--- src/rtl/alu_ctrl_seq.sv ---
// Registered MIPS ALU-control stage with valid/ready handshake, stall/flush handling and a
// busy sequencer that back-pressures decode while the HI/LO unit runs MULT/MULTU/DIV/DIVU.
module alu_ctrl_seq #(
  parameter int unsigned SIZEOP     = 6,
  parameter int unsigned MUL_CYCLES = 4,
  parameter int unsigned DIV_CYCLES = 32,
  parameter int unsigned CNTW       = 6
) (
  input  logic              i_clk,
  input  logic              i_reset,
  input  logic              i_valid,
  input  logic [1:0]        i_aluop,
  input  logic [SIZEOP-1:0] i_opcode,
  input  logic [SIZEOP-1:0] i_funct,
  input  logic              i_stall,
  input  logic              i_flush,
  output logic              o_ready,
  output logic              o_valid,
  output logic [4:0]        o_alucontrol,
  output logic              o_md_start,
  output logic              o_md_busy,
  output logic              o_md_done
);

  localparam logic [4:0] CodeInv = 5'b01111;

  typedef enum logic {StIdle, StBusy} state_e;

  state_e         state_q;
  logic [CNTW-1:0] cnt_q;
  logic           valid_q;
  logic [4:0]     code_q;
  logic           start_q;

  logic [4:0]     dec_code;
  logic           dec_md;
  logic           accept;

  always_comb begin
    dec_code = CodeInv;
    case (i_aluop)
      2'b00: dec_code = 5'b00110;
      2'b01: dec_code = CodeInv;
      2'b10: begin
        case (i_funct)
          6'b000000: dec_code = 5'b00000;
          6'b000010: dec_code = 5'b00001;
          6'b000011: dec_code = 5'b00010;
          6'b000100: dec_code = 5'b00011;
          6'b000110: dec_code = 5'b00100;
          6'b000111: dec_code = 5'b00101;
          6'b100001: dec_code = 5'b00110;
          6'b100011: dec_code = 5'b00111;
          6'b100101: dec_code = 5'b01000;
          6'b100110: dec_code = 5'b01001;
          6'b100100: dec_code = 5'b01010;
          6'b100111: dec_code = 5'b01011;
          6'b101010: dec_code = 5'b01100;
          6'b010000: dec_code = 5'b10100;
          6'b010010: dec_code = 5'b10101;
          6'b011000: dec_code = 5'b10000;
          6'b011001: dec_code = 5'b10001;
          6'b011010: dec_code = 5'b10010;
          6'b011011: dec_code = 5'b10011;
          default:   dec_code = CodeInv;
        endcase
      end
      default: begin
        case (i_opcode)
          6'b001000: dec_code = 5'b00110;
          6'b001100: dec_code = 5'b01010;
          6'b001101: dec_code = 5'b01000;
          6'b001110: dec_code = 5'b01001;
          6'b001111: dec_code = 5'b01101;
          6'b001010: dec_code = 5'b01100;
          default:   dec_code = CodeInv;
        endcase
      end
    endcase
  end

  // Codes 10000..10011 are the HI/LO multi-cycle ops; bit 1 selects divide.
  assign dec_md = (dec_code[4:2] == 3'b100);
  assign o_ready = (state_q == StIdle) && !i_stall && !i_flush;
  assign accept  = i_valid && o_ready;

  always_ff @(posedge i_clk or negedge i_reset) begin
    if (!i_reset) begin
      state_q <= StIdle;
      cnt_q   <= '0;
      valid_q <= 1'b0;
      code_q  <= CodeInv;
      start_q <= 1'b0;
    end else if (i_flush) begin
      state_q <= StIdle;
      cnt_q   <= '0;
      valid_q <= 1'b0;
      start_q <= 1'b0;
    end else begin
      // The busy countdown runs regardless of stall.
      if (state_q == StBusy) begin
        if (cnt_q == '0) state_q <= StIdle;
        else             cnt_q   <= cnt_q - CNTW'(1);
      end
      if (!i_stall) begin
        if (accept) begin
          valid_q <= 1'b1;
          code_q  <= dec_code;
          start_q <= dec_md;
          if (dec_md) begin
            state_q <= StBusy;
            cnt_q   <= dec_code[1] ? CNTW'(DIV_CYCLES - 1) : CNTW'(MUL_CYCLES - 1);
          end
        end else begin
          valid_q <= 1'b0;
          start_q <= 1'b0;
        end
      end
    end
  end

  assign o_valid      = valid_q;
  assign o_alucontrol = code_q;
  assign o_md_start   = start_q;
  assign o_md_busy    = (state_q == StBusy);
  assign o_md_done    = (state_q == StBusy) && (cnt_q == '0);

endmodule

--- config.mk ---
export PLATFORM = asap7
export DESIGN_NAME = alu_ctrl_seq
export DESIGN_NICKNAME = d
export VERILOG_FILES = /design/src/rtl/alu_ctrl_seq.sv
export SDC_FILE = /design/constraint.sdc
export NUM_CORES = 1
export LEC_CHECK = 0
export ABC_AREA = 1
export ABC_CLOCK_PERIOD_IN_PS = 340
export BUFFER_PORTS_ARGS = -buffer_cell BUFx2_ASAP7_75t_R
export CAP_MARGIN = 20
export CORE_MARGIN = 1
export CORE_UTILIZATION = 48
export CORNER = WC
export DETAILED_ROUTE_END_ITERATION = 6
export MAX_ROUTING_LAYER = M5
export PLACE_DENSITY_LB_ADDON = 0.15
export SLEW_MARGIN = 20
export SYNTH_ARGS = -nofsm -noshare
export SYNTH_HDL_FRONTEND = slang
export SYNTH_SLANG_ARGS = --single-unit
--- constraint.sdc ---
# times in ps, capacitances in fF
create_clock -name i_clk -period 340 [get_ports i_clk]
set_input_delay 17 -clock i_clk [delete_from_list [all_inputs] [get_ports i_clk]]
set_output_delay 17 -clock i_clk [all_outputs]
set_load 0.5 [all_outputs]
==> results of run 1 <==
-- cell usage in the layout, fill, tap and decap left out, drive strengths merged --
master / count
AND5: 1
XOR2: 2
AND2: 11
BUF: 46
AOI21: 12
TIEHI: 14
OA21: 7
NOR3: 3
DFFASRHQN: 14
OR5: 1
AND3: 3
NOR2: 22
AO21: 14
NAND3: 2
NAND2: 16
OAI21: 9
OR3: 2
AND4: 1
INV: 30
-- worst max-delay path: stages (launching register included) --
cell and delay, ps:
DFFASRHQNx1 108, INVx3 19, AND3x4 40, NAND2x2 26
NOR3x1 34, BUFx3 39, AO21x1 36, AOI21x1 19
-- cell type report --
cell class                 count  area [sq um]
tap                           44          1.28
sequential                    14          5.31
timing repair buffer          42          3.09
clock buffer                   4         0.394
multi-input combinational    106          11.1
inverter                      30          1.47
fill                         216          12.9
tie                           14         0.612
-- layer usage --
layer | vias up | track usage [%] | part of all wire (%)
M7 | - | - | 0
M6 | 0 | - | 0
M5 | 0 | 2.69 | 3.7
M4 | 12 | 0.749 | 4.3
M3 | 66 | 14.7 | 53
M2 | 742 | 13.5 | 38
M1 | 584 | - | -
-- registers in the layout (all words and copies together), names as in the netlist --
name	cells
o_alucontrol	5
o_md_busy	1
cnt_q	6
o_valid	1
o_md_start	1
-- through the flow --
stage	TNS [ps]	std cells	instance area (sq um)	setup WS, ps
floorplan	-88.8	167	18.6	-22.8
global placement	-8.57	245	22.3	-8.57
detailed placement	-24.6	245	22.3	-17.5
CTS	-26.4	254	23.2	-8.51
global route	-70.0	254	23.3	-16.1
finish	-20.0	254	23.3	-8.12
-- Yosys cell counts --
cell type / count / area, sq um
AOI21x1: 12 / 1.40
INVx2: 2 / 0.117
NAND2x2: 3 / 0.437
OA21x2: 7 / 0.714
AO21x2: 1 / 0.102
NAND3x2: 1 / 0.292
AND5x1: 1 / 0.117
DFFASRHQNx1: 14 / 5.31
INVx3: 4 / 0.292
AND3x1: 2 / 0.175
NAND2x1: 13 / 1.14
OR5x1: 1 / 0.117
OAI21x1: 9 / 1.05
NOR3x1: 3 / 0.481
AO21x1: 13 / 1.14
AND4x1: 1 / 0.102
NOR2x2: 1 / 0.146
OR3x1: 2 / 0.175
NAND3x1: 1 / 0.160
AND2x2: 11 / 0.962
INVx1: 24 / 1.05
NOR2x1: 21 / 1.84
XOR2x2: 2 / 0.321
BUFx2: 2 / 0.146
AND3x2: 1 / 0.102
BUFx6f: 1 / 0.146
TIEHIx1: 1 / 0.0437
-- final timing paths --
check | from | endpoint | cells past startpoint
worst max-delay path | o_md_busy$_DFF_PN0_ | cnt_q[1]$_DFF_PN0_ | 7
worst min register to register | o_alucontrol[2]$_DFFE_PN1P_ | o_alucontrol[2]$_DFFE_PN1P_ | 1
min in group i_clk | i_flush | cnt_q[0]$_DFF_PN0_ | 3
max in group asynchronous | i_reset | o_alucontrol[3]$_DFFE_PN1P_ | 3
worst min-delay path | i_reset | o_alucontrol[4]$_DFFE_PN0P_ | 3
worst max register to register | o_md_busy$_DFF_PN0_ | cnt_q[1]$_DFF_PN0_ | 7
-- power breakdown --
| group | switching (uW) | internal, uW | total, uW | leakage [uW] |
|---|---|---|---|---|
| Clock | 12.0 | 14.8 | 26.8 | 0.00613 |
| Combinational | 15.7 | 12.4 | 28.3 | 0.224 |
| Sequential | 1.11 | 27.4 | 28.6 | 0.0286 |
| Total | 28.8 | 54.6 | 83.6 | 0.259 |
-- what timing repair did --
| action | CTS | global route |
|---|---|---|
| setup buffers | 1 | 0 |
| hold endpoints to repair | 17 | 0 |
| pin swaps | 2 | 0 |
| gates resized for setup | 5 | 1 |
| hold buffers | 4 | 0 |
| setup endpoints to repair | 6 | 6 |
-- cell families after synthesis --
| logic type | after synthesis | synth area share [%] |
|---|---|---|
| AOI/OAI and AO/OA | 42 | 24.4 |
| other | 1 | 0.242 |
| xor gates and xnor gates | 2 | 1.78 |
| buffers and inverters | 33 | 9.69 |
| and+or+nand+nor | 62 | 34.5 |
| DFF | 14 | 29.4 |
==> results.sh, run 1 <==
export IMPL_status="complete, but fails checks"
export IMPL_violations="setup timing"
export IMPL_yosysSeqAreaShare_pct=29.4
export IMPL_finClkSkew_ps=4.75
export IMPL_io_buffers=28
export IMPL_firstDrtPassIters=2
export IMPL_track_usage_pct=8.58
export IMPL_dieWidth_um=8.13
export IMPL_synth_area_per_cell_sq_um=0.117
export IMPL_grt_pass1_vias=1424
export IMPL_crit_path_max_fanout=5
export IMPL_synth_seq_cells=14
export IMPL_ant_nets=0
export IMPL_cts_clk_slew_worst_paths_ps=40
export IMPL_core_sq_um=36.2
export IMPL_drive_gt1_share_pct=39.0
export IMPL_power_density_nw_per_um2=3590
export IMPL_wl_m2_um=125
export IMPL_cap_violations=0
export IMPL_finalHoldViolations=0
export IMPL_arrival_ps=384
export IMPL_finalCoreUtilization_pct=64.3
export IMPL_cts_inserted_buffers=3
export IMPL_slew_viol_final=0
export IMPL_ir_drop_uv=1450
export IMPL_ctsLongestPathBuffers=2
export IMPL_ys_types=27
export IMPL_rsz0062_at_grt="yes"
export IMPL_worst_pin_slew_ps=104
export IMPL_routed_wl_m4_um=14
export IMPL_route_m3_wl_um=172
export IMPL_nets=230
export IMPL_first_iter_violations=26
export IMPL_finalWorstSetupSlack_ps=-8.12
export IMPL_overflow=0
export IMPL_die_y_um=8.13
export IMPL_clock_root_buffer="BUFx2"
export IMPL_htree_levels=1
export IMPL_clock_sinks=14
export IMPL_rows=22
export IMPL_whs_ps=1.64
export IMPL_avgRoutedWirePerCell_um=1.28
export IMPL_synth_area_sq_um=18.1
export IMPL_design_power_total_uw=83.6
export IMPL_hpwl_um=288
export IMPL_start_util_pct=49.8
export IMPL_synthCells=154
export IMPL_die_area_sq_um=66.2
export IMPL_routed_wl_um=325
export IMPL_yosys_warnings=1
export IMPL_min_period_over_period_pct=102
export IMPL_crit_path_start_kind="register"
export IMPL_slew_headroom_pct=67.5
export IMPL_pin_count=29
export IMPL_post_drt_via_cell_ratio=5.53
export IMPL_cts_tree="built"
export IMPL_finalSetupViolCount=4
export IMPL_clock_latency_ps=62
export IMPL_worstSetupPathType="reg -> reg"
export IMPL_vias=1404
export IMPL_syn2layout_area_growth_pct=29.0
export IMPL_worst_setup_path_end_kind="register"
export IMPL_required_ps=376
export IMPL_reg2reg_setup_slack_ps=-8
export IMPL_antennaDiodeCount=0
export IMPL_hp_class="in -> async"
export IMPL_gp_congestion=0.516
export IMPL_power_leakage_uw=0.259
export IMPL_grt_pass1_wl_um=569
export IMPL_grt_max_degree=15
export IMPL_drc=0
export IMPL_max_freq_ghz=2.87
export IMPL_post_route_min_period_ps=348
No activity file was read; power rests on OpenSTA's default activity.
==> inputs of run 2 (changes only) <==
--- a/config.mk
+++ b/config.mk
@@ -10,7 +10,7 @@
 export BUFFER_PORTS_ARGS = -buffer_cell BUFx2_ASAP7_75t_R
 export CAP_MARGIN = 20
 export CORE_MARGIN = 1
-export CORE_UTILIZATION = 48
+export CORE_UTILIZATION = 35
 export CORNER = WC
 export DETAILED_ROUTE_END_ITERATION = 6
 export MAX_ROUTING_LAYER = M5
==> run 2 against run 1 <==
  * The flow still finishes with violations (setup timing)
  * Routed wire length is 10% higher
  * Die area is 27% higher
  * Core utilization is 17 points lower
  * Cell count is 5.1% higher
  * Largest power group is now combinational logic
==> results.sh, run 2 (synthesis results as in run 1) <==
export IMPL_slowest_delay_ps=109
export IMPL_dieWidth_um=9.18
export IMPL_cap_violations=0
export IMPL_start_util_pct=36.1
export IMPL_routed_wl_m4_um=24
export IMPL_dp_slack_ps=-14.7
export IMPL_design_power_total_uw=85.0
export IMPL_firstDrtPassIters=3
export IMPL_grt_pass1_wl_um=609
export IMPL_finalHoldViolations=0
export IMPL_overflow=0
export IMPL_r2r_start="o_md_busy$_DFF_PN0_"
export IMPL_first_iter_violations=15
export IMPL_crit_path_top_delay_cell="DFFASRHQNx1"
export IMPL_cts_tree="built"
export IMPL_post_drt_via_cell_ratio=5.39
export IMPL_drc=0
export IMPL_finalWorstSetupSlack_ps=-9.13
export IMPL_arrival_ps=385
export IMPL_die_area_sq_um=84.3
export IMPL_largest_register_ffs=6
export IMPL_cp_startpoint="o_md_busy$_DFF_PN0_"
export IMPL_vias=1440
export IMPL_nets=235
export IMPL_power_density_nw_per_um2=3560
export IMPL_slew_headroom_pct=66.4
export IMPL_violations="setup timing"
export IMPL_power_leakage_uw=0.265
export IMPL_cpMostUsedCell="NOR2x1"
export IMPL_clock_sinks=14
export IMPL_track_usage_pct=7.07
export IMPL_pin_count=29
export IMPL_crit_cells=8
export IMPL_swShare_pct=34.9
export IMPL_crit_path_max_fanout=4
export IMPL_whs_ps=1.03
export IMPL_max_freq_ghz=2.86
export IMPL_hp_class="in -> async"
export IMPL_clock_root_buffer="BUFx2"
export IMPL_r2r_end="cnt_q[3]$_DFF_PN0_"
export IMPL_rows=26
export IMPL_syn2layout_area_growth_pct=32.1
export IMPL_critPathBufInv=2
export IMPL_min_period_over_period_pct=103
export IMPL_rsz0062_at_grt="yes"
export IMPL_status="complete, but fails checks"
export IMPL_io_buffers=28
export IMPL_cp_endpoint="cnt_q[3]$_DFF_PN0_"
export IMPL_gp_congestion=0.573
export IMPL_hpwl_um=311
export IMPL_worst_pin_slew_ps=108
export IMPL_wl_m2_um=161
export IMPL_p_int_uw=55.1
export IMPL_cp_top_family="simple AND/OR/NAND/NOR gates"
export IMPL_required_ps=376
export IMPL_ctsLongestPathBuffers=2
export IMPL_slew_viol_final=0
export IMPL_path_cells="INVx3 -> AND3x4 -> NAND2x2 -> NOR3x1 -> BUFx3 -> NOR2x1 -> NOR2x1 -> NOR2x1"
export IMPL_crit_path_start_kind="register"
export IMPL_ir_drop_uv=855
export IMPL_htree_levels=1
export IMPL_p_clk_share_pct=32.4
export IMPL_worstSetupPathType="reg -> reg"
export IMPL_die_y_um=9.18
export IMPL_final_common_cell="BUFx2"
export IMPL_grt_pass1_vias=1398
export IMPL_finClkSkew_ps=5.64
export IMPL_drive_gt1_share_pct=39.5
export IMPL_power_frac_comb_pct=34.1
export IMPL_worst_setup_path_end_kind="register"
export IMPL_route_m3_wl_um=161
export IMPL_place_inst=257
export IMPL_final_cell_mix="BUFx2, INVx1, NOR2x1, DFFASRHQNx1, TIEHIx1"
export IMPL_reg2reg_setup_slack_ps=-9
export IMPL_fillCellCount=292
export IMPL_antennaDiodeCount=0
export IMPL_finalSetupViolCount=6
export IMPL_clock_latency_ps=64
export IMPL_grt_max_degree=15
export IMPL_ant_nets=0
export IMPL_cts_clk_slew_worst_paths_ps=43
export IMPL_routed_wl_um=358
export IMPL_post_route_min_period_ps=349
export IMPL_p_sw_uw=29.6
export IMPL_r2r_cells=8
export IMPL_cts_inserted_buffers=3
export IMPL_largest_register="cnt_q"
export IMPL_pwr_share_seq_pct=33.5
export IMPL_layout_cells_non_filler=267
export IMPL_core_sq_um=50.0
export IMPL_highest_layer="M5"
export IMPL_avgRoutedWirePerCell_um=1.34
==> run 2: worst register-to-register path, delay by kind of cell (launching register included) <==
kind | cells | stage delay, ps
and+or+nand+nor | 6 | 157
DFF | 1 | 109
buffers and inverters | 2 | 57
==> run 2: power groups by stage <==
stage,Clock [uW],Sequential (uW),Combinational (uW)
5_1_grt,29.3,28.7,30.7
3_3_place_gp,0,29.3,28.3
2_1_floorplan,0,29.1,18.7
6_report,27.5,28.5,29.0
3_5_place_dp,0,29.3,28.5
4_1_cts,28.0,28.5,29.2
==> run 2: metal layers <==
layer	GRT usage, %	vias up
M1	-	594
M2	13.2	769
M3	9.93	69
M4	1.34	8
M5	2.00	0
M6	-	0
M7	-	-
==> run 2: worst min-delay path by stage <==
stage / slack, ps / endpoint / depth (start not counted)
final: 1 / o_md_start$_DFFE_PN0P_ / 3
after global routing: 0.5 / o_md_start$_DFFE_PN0P_ / 3
after CTS: 0.8 / o_md_start$_DFFE_PN0P_ / 3
after detailed placement: 37 / o_md_start$_DFFE_PN0P_ / 1
after global placement: 37 / cnt_q[0]$_DFF_PN0_ / 1
after floorplan: -26 / o_alucontrol[0]$_DFFE_PN1P_ / 0
==> run 2: timing repair <==
item / in CTS / in global routing
hold buffers: 4 / 0
pin swaps: 4 / 2
setup buffers: 2 / 0
resized for setup: 6 / 1
hold endpoints to repair: 20 / 0
endpoints found under the setup margin: 5 / 7
==> run 2: per-stage QoR <==
step	instance area, sq um	TNS [ps]	util, %
6_report	23.9	-38.2	47.7
5_1_grt	23.9	-105	47.7
4_1_cts	23.9	-42.8	47.7
3_5_place_dp	22.8	-28.2	45.7
3_3_place_gp	22.8	-18.8	45.7
2_1_floorplan	18.6	-88.8	-
==> run 2: final cells by class <==
class | count | area (sq um) | area share [%]
multi-input combinational | 106 | 11.1 | 46.4
tap | 52 | 1.52 | 6.35
clock buffer | 4 | 0.394 | 1.65
inverter | 30 | 1.46 | 6.11
tie | 14 | 0.612 | 2.57
sequential | 14 | 5.31 | 22.2
timing repair buffer | 47 | 3.50 | 14.7
